### config.mk
export PLATFORM = asap7
export DESIGN_NAME = mux2_sel_arbiter
export DESIGN_NICKNAME = d
export VERILOG_FILES = /design/src/rtl/mux2_sel_arbiter.sv
export SDC_FILE = /design/constraint.sdc
export NUM_CORES = 1
export LEC_CHECK = 0
export ABC_CLOCK_PERIOD_IN_PS = 185
export BUFFER_PORTS_ARGS = -buffer_cell BUFx2_ASAP7_75t_R
export CAP_MARGIN = 20
export CORE_AREA = 1 1 5.1 5.3
export CORNER = BC
export DETAILED_ROUTE_END_ITERATION = 12
export DIE_AREA = 0 0 6.1 6.3
export SKIP_LAST_GASP = 1
export SLEW_MARGIN = 20
export SYNTH_ARGS = -nofsm -noshare
export SYNTH_HDL_FRONTEND = slang
export SYNTH_SLANG_ARGS = --single-unit
export TNS_END_PERCENT = 10
### constraint.sdc
# times in ps, capacitances in fF
create_clock -name CLK -period 185 [get_ports CLK]
set_input_delay 37 -clock CLK [delete_from_list [all_inputs] [get_ports CLK]]
set_output_delay 37 -clock CLK [all_outputs]
set_load 5 [all_outputs]
### src/rtl/mux2_sel_arbiter.sv
// Round-robin break-before-make arbiter driving a shared 2:1 mux select.
// Define MUX2_SEL_ARBITER_TIMEOUT_EN to force release after HOLD_MAX contended cycles.
module mux2_sel_arbiter #(
  parameter int HOLD_MAX = 15,
  parameter int CNT_W    = 4
) (
  input  logic CLK,
  input  logic RST,
  input  logic REQA,
  input  logic REQB,
  input  logic LAST,
  output logic SEL,
  output logic GNTA,
  output logic GNTB,
  output logic BUSY
);

  typedef enum logic [1:0] {
    IDLE,
    GAP,
    OWN_A,
    OWN_B
  } state_t;

  state_t state_q, state_d;
  logic   sel_q, sel_d;
  logic   gnta_q, gnta_d;
  logic   gntb_q, gntb_d;
  logic   lastb_q, lastb_d;

  logic   own;
  logic   own_b;
  logic   mine;
  logic   other;
  logic   sel_req;
  logic   win;
  logic   tmo;

  assign own     = (state_q == OWN_A) || (state_q == OWN_B);
  assign own_b   = (state_q == OWN_B);
  assign mine    = own_b ? REQB : REQA;
  assign other   = own_b ? REQA : REQB;
  assign sel_req = sel_q ? REQB : REQA;
  assign win     = (REQA && REQB) ? ~lastb_q : REQB;

`ifdef MUX2_SEL_ARBITER_TIMEOUT_EN
  logic [CNT_W-1:0] cnt_q, cnt_d;

  assign tmo = own && other &&
               (cnt_q == CNT_W'(HOLD_MAX - 1));

  // Hold counter: cleared on OWN entry, saturating count of owned cycles.
  always_comb begin
    cnt_d = cnt_q;
    if (state_q == GAP && sel_req)
      cnt_d = '0;
    else if (own && cnt_q != '1)
      cnt_d = cnt_q + 1'b1;
  end

  // Hold counter register.
  always_ff @(posedge CLK or posedge RST) begin
    if (RST) cnt_q <= '0;
    else     cnt_q <= cnt_d;
  end
`else
  logic [CNT_W-1:0] unused_hold;

  assign unused_hold = CNT_W'(HOLD_MAX);
  assign tmo         = 1'b0;
`endif

  // Next-state and registered-output decode.
  always_comb begin
    state_d = state_q;
    sel_d   = sel_q;
    gnta_d  = gnta_q;
    gntb_d  = gntb_q;
    lastb_d = lastb_q;
    unique case (state_q)
      IDLE: begin
        if (REQA || REQB) begin
          sel_d   = win;
          state_d = GAP;
        end
      end
      GAP: begin
        if (sel_req) begin
          state_d = sel_q ? OWN_B : OWN_A;
          gnta_d  = ~sel_q;
          gntb_d  = sel_q;
          lastb_d = sel_q;
        end else begin
          state_d = IDLE;
        end
      end
      OWN_A, OWN_B: begin
        if (!mine || LAST || tmo) begin
          gnta_d = 1'b0;
          gntb_d = 1'b0;
          if (other) begin
            sel_d   = ~own_b;
            state_d = GAP;
          end else begin
            state_d = IDLE;
          end
        end
      end
      default: begin
        state_d = IDLE;
        gnta_d  = 1'b0;
        gntb_d  = 1'b0;
      end
    endcase
  end

  // State and output registers.
  always_ff @(posedge CLK or posedge RST) begin
    if (RST) begin
      state_q <= IDLE;
      sel_q   <= 1'b0;
      gnta_q  <= 1'b0;
      gntb_q  <= 1'b0;
      lastb_q <= 1'b1;
    end else begin
      state_q <= state_d;
      sel_q   <= sel_d;
      gnta_q  <= gnta_d;
      gntb_q  <= gntb_d;
      lastb_q <= lastb_d;
    end
  end

  assign SEL  = sel_q;
  assign GNTA = gnta_q;
  assign GNTB = gntb_q;
  assign BUSY = (state_q != IDLE);

endmodule

==> impl_metrics.env, run 1 <==
export IMPL_h_tree_depth=1
export IMPL_ios=9
export IMPL_drc_errors=0
export IMPL_cts_buffers=3
export IMPL_post_route_period_util_pct=90.9
export IMPL_reg2reg_from="state_q[1]$_DFFE_PP0P_"
export IMPL_cts_setup_buffers=0
export IMPL_initial_core_util_pct=38.9
export IMPL_slew_headroom_pct=80.4
export IMPL_final_nets=70
export IMPL_setup_viol=0
export IMPL_worstMarginPinSlew_ps=62.7
export IMPL_synthDominantCellAreaShare_pct=35.6
export IMPL_drv_cap=0
export IMPL_ys_seq_elements=6
export IMPL_rows=15
export IMPL_yosys_area_top_type="DFFASRHQNx1"
export IMPL_synthTopCellsByArea="DFFASRHQNx1 36%, OA211x2 9.1%, AO21x1 8.2%"
export IMPL_grt_pass1_vias=447
export IMPL_placedCellCount=90
export IMPL_core_area_um2=16.4
export IMPL_vias_per_cell=5.54
export IMPL_synth_cell_types=20
export IMPL_hold_class="input pin to asynchronous set/reset pin"
export IMPL_critPathLaunchType="register"
export IMPL_dr_pass1_iters=2
export IMPL_hold_violations=0
export IMPL_synth_area_um2=6.39
export IMPL_reg2regPathDepth=4
export IMPL_fin_crit_ps=168
export IMPL_reg2reg_to="SEL$_DFFE_PP0P_"
export IMPL_dpl_hpwl_um=92.6
export IMPL_ys_warn_count=1
export IMPL_clkSinkCount=6
export IMPL_path_cells="NAND2x1, BUFx2"
export IMPL_max_freq_ghz=5.95
export IMPL_fin_worst_skew_ps=0.922
export IMPL_grt_util_all_layers_pct=4.30
export IMPL_cp_data_required_time_ps=148
export IMPL_drt_iter0_drc=4
export IMPL_routed_wl_um=119
export IMPL_fillers=103
export IMPL_final_max_slew_viol_count=0
export IMPL_clockBufferDepth=2
export IMPL_drive_gt1_share_pct=39.7
export IMPL_clk_insertion_delay_late_ps=26
export IMPL_place_congestion=0.462
export IMPL_cp_arrival_ps=131
export IMPL_ir_drop_v=0.00905
export IMPL_stdcell_count=93
export IMPL_avgSynthCellArea_um2=0.128
export IMPL_port_buffers=8
export IMPL_power_leakage_nw=3.51
export IMPL_die_width_um=6.10
export IMPL_clkTransAtPathRegs_ps=9
export IMPL_ctsResizeCount=0
export IMPL_final_cell_mix="11 x BUFx2, 7 x INVx1, 6 x DFFASRHQNx1, 6 x TIEHIx1, 6 x AO21x1"
export IMPL_diodes=0
export IMPL_critPathMaxStageDelay_ps=64
export IMPL_holdWs_ps=17.3
export IMPL_status="finished, final reports clean"
export IMPL_final_common_cell="BUFx2"
export IMPL_cts_hold_buf=0
export IMPL_cp_end_kind="primary output"
export IMPL_reg2reg_slack_ps=28
export IMPL_critical_path_slowest_cell="DFFASRHQNx1"
export IMPL_postRouteAntennaNets=0
export IMPL_route_detailed_wl_per_inst_um=1.28
export IMPL_power_density_mw_per_mm2=42300
export IMPL_rsz0062_at_grt="no"
export IMPL_ys_seq_area_share_pct=35.6
export IMPL_die_area_um2=38.4
export IMPL_setup_tns_ps=0
export IMPL_grt_pass1_wl_um=202
export IMPL_grt_overflow_total=0
export IMPL_dieHeight_um=6.30
export IMPL_critPathKind="register to primary output"
export IMPL_root_buffer="BUFx2"
export IMPL_grt_max_degree=11
export IMPL_area_growth_pct=23.7
export IMPL_syn_inst=50
export IMPL_num_vias=515
export IMPL_cts_tree="done"
export IMPL_cp_max_fo=8
## synthesized netlist by cell type
master	n
AOI211x1	1
NOR3x1	1
AND2x2	3
AO21x1	6
TIEHIx1	1
INVx2	2
OR3x1	2
OA211x2	5
AOI22x1	1
OR4x1	1
OA21x2	2
OR2x2	1
NOR2x2	1
BUFx3	1
AND3x1	2
DFFASRHQNx1	6
AO32x1	3
INVx1	7
BUFx6f	2
NAND2x1	2
## cells by family (layout without fill, tap and decap cells)
kind of cell	count (synthesis)	after routing	share of synthesized area, %
compound gates	18	18	31.1
buf+inv	12	20	12.6
flops	6	6	35.6
other cells	1	6	0.685
simple gates	13	13	20.1
## sequential cells by signal (all words and copies together) (netlist names)
signal	count
GNTB	1
state_q	2
SEL	1
lastb_q	1
GNTA	1
## worst max-delay path by stage
stage                                 startpoint               to  slack (ps)  cells after the start
final                     state_q[1]$_DFFE_PP0P_             BUSY          17                      2
after global routing      state_q[1]$_DFFE_PP0P_             BUSY          14                      2
after CTS                 state_q[1]$_DFFE_PP0P_             BUSY          17                      2
after detailed placement  state_q[1]$_DFFE_PP0P_  SEL$_DFFE_PP0P_          31                      4
after global placement    state_q[1]$_DFFE_PP0P_  SEL$_DFFE_PP0P_          32                      4
after floorplan           state_q[1]$_DFFE_PP0P_  SEL$_DFFE_PP0P_          48                      5
## per-stage QoR
stage                     total power, mW  setup WS (ps)  util (%)  area, µm²
final                               0.335           16.8      48.2       7.90
after floorplan                     0.282           47.6         -       6.60
after global placement              0.298           31.8      46.8       7.68
after global routing                0.347           14.1      48.2       7.90
after detailed placement            0.296           30.7      46.8       7.68
after CTS                           0.336           16.6      48.2       7.90
## power breakdown
group | internal (mW) | switching (mW) | total (mW) | leakage, nW
sequential | 0.0792 | 0.0344 | 0.114 | 0.682
combinational | 0.0897 | 0.0929 | 0.183 | 2.70
clock | 0.0215 | 0.0169 | 0.0384 | 0.130
total | 0.190 | 0.144 | 0.335 | 3.51
## critical path: cells and delay by family (launching register included)
family,cells,cell delay [ps]
flip-flops,1,64
AND/OR/NAND/NOR,1,18
buffers and inverters,1,22
## cell type report
| type | count | area (µm²) | share of cell area, % |
|---|---|---|---|
| clock buffers | 3 | 0.219 | 2.77 |
| inverters | 9 | 0.423 | 5.35 |
| multi-input cells | 31 | 3.27 | 41.3 |
| flip-flops and latches | 6 | 2.27 | 28.8 |
| well taps | 30 | 0.875 | 11.1 |
| tie cells | 6 | 0.262 | 3.32 |
| repair buffers | 8 | 0.583 | 7.38 |
## per-layer routing
layer	track usage [%]	wire length, µm	vias up
M6	0	0	0
M1	-	-	195
M5	2.83	5	0
M2	10.2	47	275
M3	6.59	50	40
M4	1.95	16	5
M7	0	0	-
(Power assumes the default switching activity.)
==> run 2: changes to the inputs <==
- ABC_CLOCK_PERIOD_IN_PS: 185 -> 160
- clock period: 185 -> 160 ps (I/O delays scaled with it)
==> run 2 against run 1 <==
Effect of this change: utilization grew 2.1 points; clock power grew 21%; sequential share of layout area shrank 1.2 points; die area is the same; largest power group unchanged.
==> impl_metrics.env, run 2 (synthesis gave the netlist of run 1 again) <==
export IMPL_cts_tree="done"
export IMPL_root_buffer="BUFx2"
export IMPL_grt_pass1_vias=499
export IMPL_status="finished, final reports clean"
export IMPL_cp_startpoint="state_q[1]$_DFFE_PP0P_"
export IMPL_p_total_uw=411
export IMPL_final_nets=74
export IMPL_cts_buffers=3
export IMPL_num_vias=502
export IMPL_placedCellCount=92
export IMPL_dr_pass1_iters=3
export IMPL_grt_overflow_total=0
export IMPL_cp_data_required_time_ps=128
export IMPL_wl_m4_um=10
export IMPL_critPathKind="register to primary output"
export IMPL_cp_arrival_ps=118
export IMPL_clkTransAtPathRegs_ps=10
export IMPL_drt_iter0_drc=15
export IMPL_critPathBufInv=2
export IMPL_ff_latch_area_um2=2.27
export IMPL_diodes=0
export IMPL_ir_drop_v=0.00965
export IMPL_core_area_um2=16.4
export IMPL_area_growth_pct=29.2
export IMPL_netSwitchingFraction_pct=41.8
export IMPL_m2Wirelength_um=49
export IMPL_fillers=95
export IMPL_clkPwrFrac_pct=11.2
export IMPL_grt_util_all_layers_pct=4.63
export IMPL_initial_core_util_pct=38.9
export IMPL_max_freq_ghz=6.68
export IMPL_route_detailed_wl_per_inst_um=1.30
export IMPL_drive_gt1_share_pct=43.3
export IMPL_drc_errors=0
export IMPL_fin_worst_skew_ps=1.10
export IMPL_postRouteAntennaNets=0
export IMPL_power_density_mw_per_mm2=49900
export IMPL_critical_path_slowest_cell="DFFASRHQNx1"
export IMPL_routed_wl_um=126
export IMPL_final_common_cell="BUFx2"
export IMPL_reg2reg_from="state_q[1]$_DFFE_PP0P_"
export IMPL_path_cells="BUFx3, NAND2x1, BUFx2"
export IMPL_port_buffers=8
export IMPL_clkSinkCount=6
export IMPL_dpl_hpwl_um=97.2
export IMPL_final_cell_mix="11 x BUFx2, 7 x INVx1, 6 x DFFASRHQNx1, 6 x TIEHIx1, 6 x AO21x1"
export IMPL_vias_per_cell=5.18
export IMPL_largest_reg_flops=2
export IMPL_hold_class="input pin to asynchronous set/reset pin"
export IMPL_clockBufferDepth=2
export IMPL_worstMarginPinSlew_ps=40.6
export IMPL_die_area_um2=38.4
export IMPL_pwr_share_comb_pct=61.9
export IMPL_drv_cap=0
export IMPL_hold_violations=0
export IMPL_cp_end_kind="primary output"
export IMPL_cp_max_fo=3
export IMPL_p_int_uw=239
export IMPL_cts_hold_buf=0
export IMPL_grt_pass1_wl_um=217
export IMPL_switching_power_uw=172
export IMPL_stdcell_count=97
export IMPL_dr_wl_m3_um=60
export IMPL_final_max_slew_viol_count=0
export IMPL_critPathLaunchType="register"
export IMPL_top_register="state_q"
export IMPL_rsz0062_at_grt="no"
export IMPL_power_leakage_nw=3.85
export IMPL_die_width_um=6.10
export IMPL_ios=9
export IMPL_critPathMaxStageDelay_ps=43
export IMPL_fin_crit_ps=150
export IMPL_holdWs_ps=11.6
export IMPL_place_congestion=0.482
export IMPL_multiInputGateArea_um2=3.27
export IMPL_grt_max_degree=11
export IMPL_seqPwrFrac_pct=26.8
export IMPL_dieHeight_um=6.30
export IMPL_rows=15
export IMPL_setup_tns_ps=0
export IMPL_post_route_util_pct=50.3
export IMPL_post_route_period_util_pct=93.6
export IMPL_clk_insertion_delay_late_ps=27
export IMPL_slew_headroom_pct=87.3
export IMPL_cpLargestDelayFamily="flip-flops"
export IMPL_setup_viol=0
export IMPL_h_tree_depth=1
[run 2: cell count changes in the layout (fill, tap and decap cells not counted)]
cell   delta
BUFx3     +4
[run 2: cell type report]
class / instances / area share, %
multi-input cells: 31 / 39.6
flip-flops and latches: 6 / 27.6
repair buffers: 12 / 11.3
well taps: 30 / 10.6
inverters: 9 / 5.12
tie cells: 6 / 3.18
clock buffers: 3 / 2.65
[run 2: repair_timing]
action | CTS | global route
setup buffers | 2 | 0
gates resized for setup | 0 | 0
setup endpoints to repair | 1 | 0
[run 2: final timing paths]
path	end	slack, ps	cells past startpoint
min in group CLK	GNTB$_DFFE_PP0P_	29	2
setup / recovery	BUSY	10	3
max in group asynchronous	lastb_q$_DFFE_PP1P_	125	2
hold reg to reg	lastb_q$_DFFE_PP1P_	43	1
hold / removal	state_q[1]$_DFFE_PP0P_	12	2
setup reg to reg	SEL$_DFFE_PP0P_	13	5
[run 2: metal layers]
metal / up-vias / part of all wire, % / track usage [%]
M7: - / 0 / 0
M6: 0 / 0 / 0
M5: 0 / 4.0 / 2.83
M4: 5 / 7.9 / 1.83
M3: 21 / 48 / 8.54
M2: 273 / 39 / 9.62
M1: 203 / - / -
[run 2: power groups by stage]
stage / logic [mW] / registers, mW / clock network, mW
floorplan: 0.217 / 0.109 / 0
global placement: 0.230 / 0.125 / 0
detailed placement: 0.230 / 0.125 / 0
CTS: 0.256 / 0.111 / 0.0462
global route: 0.268 / 0.112 / 0.0483
finish: 0.255 / 0.110 / 0.0463
[run 2: metrics by stage]
stage | worst slack [ps] | instance area (µm²)
2_1_floorplan | 22.6 | 6.60
3_3_place_gp | 13.1 | 7.86
3_5_place_dp | 12.0 | 7.86
4_1_cts | 9.67 | 8.25
5_1_grt | 5.58 | 8.25
6_report | 10.2 | 8.25
==> run 3: changes to the inputs <==
- ABC_AREA: not set -> 1
- CORE_AREA: 1 1 5.1 5.3 -> not set
- CORE_UTILIZATION: not set -> 40
- CTS_CLUSTER_SIZE: not set -> 25
- DIE_AREA: 0 0 6.1 6.3 -> not set
- RECOVER_POWER: not set -> 100
==> run 3 against run 2 <==
Effect of this change: utilization up 3.1 points; count of clock-buffer cells in the layout stayed put; design area rose by 12%; maximum frequency shrank 3.8%; synthesized cell count rose by 24%; critical path type unchanged; global-route usage decreased by 0.65 points; clock skew grew 0.18 ps; via count grew 1.4%.
==> impl_metrics.env, run 3 <==
export IMPL_status="finished, final reports clean"
export IMPL_placedCellCount=104
export IMPL_postRouteAntennaNets=0
export IMPL_grt_overflow_total=0
export IMPL_diodes=0
export IMPL_cp_max_fo=9
export IMPL_grt_max_degree=10
export IMPL_dieHeight_um=6.34
export IMPL_drc_errors=0
export IMPL_wl_m4_um=9
export IMPL_power_leakage_nw=4.27
export IMPL_critPathBufInv=2
export IMPL_cts_tree="done"
export IMPL_reg2reg_to="SEL$_DFFE_PP0P_"
export IMPL_power_density_mw_per_mm2=50800
export IMPL_synth_area_um2=7.54
export IMPL_route_detailed_wl_per_inst_um=1.09
export IMPL_root_buffer="BUFx2"
export IMPL_clockBufferDepth=2
export IMPL_core_area_um2=17.3
export IMPL_synth_ff_type="DFFASRHQNx1"
export IMPL_critPathMaxStageDelay_ps=38
export IMPL_rsz0062_at_grt="no"
export IMPL_fillers=118
export IMPL_final_common_cell="NAND2x1"
export IMPL_final_cell_mix="11 x NAND2x1, 10 x BUFx2, 9 x NOR2x1"
export IMPL_place_congestion=0.485
export IMPL_drv_cap=0
export IMPL_post_route_period_util_pct=97.3
export IMPL_critPathLaunchType="register"
export IMPL_synth_comb_area_leader="simple AND/OR/NAND/NOR gates"
export IMPL_setup_tns_ps=0
export IMPL_routed_wl_um=117
export IMPL_h_tree_depth=1
export IMPL_fin_crit_ps=156
export IMPL_avgSynthCellArea_um2=0.122
export IMPL_worstMarginPinSlew_ps=38.1
export IMPL_reg2reg_from="state_q[1]$_DFFE_PP0P_"
export IMPL_synth_cell_types=15
export IMPL_syn_inst=62
export IMPL_clk_insertion_delay_late_ps=26
export IMPL_p_total_uw=468
export IMPL_cpLargestDelayFamily="buffers and inverters"
export IMPL_ir_drop_v=0.00908
export IMPL_num_vias=509
export IMPL_crit_top_cell="BUFx3"
export IMPL_dpl_worst_slack_ps=14.5
export IMPL_synth_compound_area_share_pct=21.1
export IMPL_area_growth_pct=22.4
export IMPL_ys_warn_count=1
export IMPL_cp_data_required_time_ps=128
export IMPL_grt_pass1_vias=504
export IMPL_hold_class="input pin to asynchronous set/reset pin"
export IMPL_ff_latch_area_um2=2.27
export IMPL_synthTopCellsByArea="DFFASRHQNx1 30%, NAND2x1 13%, NOR2x1 10%"
export IMPL_synthDominantCellAreaShare_pct=30.2
export IMPL_fin_worst_skew_ps=1.28
export IMPL_clkTransAtPathRegs_ps=9
export IMPL_m2Wirelength_um=46
export IMPL_die_area_um2=40.2
export IMPL_yosys_area_top_type="DFFASRHQNx1"
export IMPL_dr_wl_m3_um=57
export IMPL_final_max_slew_viol_count=0
export IMPL_rows=15
export IMPL_vias_per_cell=4.76
export IMPL_slew_headroom_pct=88.1
export IMPL_final_nets=84
export IMPL_reg2reg_slack_ps=15
export IMPL_top_register="state_q"
export IMPL_holdWs_ps=11.0
export IMPL_ys_seq_area_share_pct=30.2
export IMPL_die_width_um=6.34
export IMPL_drt_iter0_drc=17
export IMPL_multiInputGateArea_um2=4.16
export IMPL_initial_core_util_pct=43.6
export IMPL_cts_setup_buffers=0
export IMPL_ios=9
export IMPL_path_cells="BUFx3, NAND2x2, BUFx3"
export IMPL_synth_xor_xnor_area_share_pct=0
export IMPL_ys_seq_elements=6
export IMPL_port_buffers=8
export IMPL_post_route_util_pct=53.4
export IMPL_dpl_hpwl_um=100
export IMPL_dpl_cell_area_um2=8.95
export IMPL_grt_util_all_layers_pct=3.97
export IMPL_cp_end_kind="primary output"
export IMPL_synth_most_common_cell="NAND2x1"
export IMPL_hold_violations=0
export IMPL_grt_pass1_wl_um=201
export IMPL_async_reset_ff_share_pct=100
export IMPL_stdcell_count=107
export IMPL_reg2regPathDepth=7
export IMPL_cp_arrival_ps=124
export IMPL_setup_viol=0
export IMPL_fin_area_um2=9.23
export IMPL_synth_simple_area_share_pct=34.0
export IMPL_critical_path_slowest_cell="DFFASRHQNx1"
export IMPL_synth_top_cells_by_count="11 x NAND2x1, 9 x NOR2x1, 6 x AOI21x1, 6 x DFFASRHQNx1, 6 x INVx1"
export IMPL_dr_pass1_iters=2
export IMPL_fin_ws_ps=4.35
export IMPL_largest_reg_flops=2
export IMPL_drive_gt1_share_pct=26.0
export IMPL_critPathKind="register to primary output"
export IMPL_max_freq_ghz=6.42
export IMPL_cts_buffers=3
export IMPL_synth_fa_ha_area_share_pct=0
export IMPL_clkSinkCount=6
run 3: metal layers:
metal	up-vias	GRT usage [%]	share of wire (%)
M5	0	1.26	2.6
M2	261	7.91	39
M3	23	7.66	49
M7	-	0	0
M4	10	2.68	7.7
M6	0	0	0
M1	215	-	-
run 3: what timing repair did:
item	in CTS	in global routing
endpoints found under the setup margin	1	1
hold buffers	0	0
resized for setup	1	2
gates cloned	0	0
endpoints found under the hold margin	0	0
run 3: report_power, final:
group          internal, mW  switching (mW)  leakage (nW)
Clock                0.0248          0.0194         0.130
Sequential           0.0938          0.0143         0.688
Combinational         0.108           0.208          3.45
run 3: how the worst max path moves through the flow:
stage                           start          endpoint  slack [ps]  cells after the start
2_1_floorplan         SEL$_DFFE_PP0P_  GNTB$_DFFE_PP0P_          24                      6
4_1_cts        state_q[1]$_DFFE_PP0P_              BUSY         0.2                      3
3_5_place_dp   state_q[1]$_DFFE_PP0P_   SEL$_DFFE_PP0P_          15                      7
5_1_grt        state_q[1]$_DFFE_PP0P_              BUSY           1                      3
6_report       state_q[0]$_DFFE_PP0P_              BUSY           4                      3
3_3_place_gp   state_q[1]$_DFFE_PP0P_   SEL$_DFFE_PP0P_          15                      7
run 3: logic make-up after synthesis:
kind of cell,count (synthesis)
other cells,1
flops,6
compound gates,14
buf+inv,15
simple gates,26
run 3: cell type report:
cell class,count,share of cell area (%)
clock buffers,3,2.37
multi-input cells,40,45.0
tie cells,6,2.84
repair buffers,10,9.00
well taps,30,9.48
flip-flops and latches,6,24.6
inverters,12,6.64
run 3: worst reg2reg max path: cells and delay by family (launching register included):
kind	cells	stage delay, ps
flip-flops	1	42
buffers and inverters	3	38
AND/OR/NAND/NOR	3	36
AO/OA/AOI/OAI	1	15
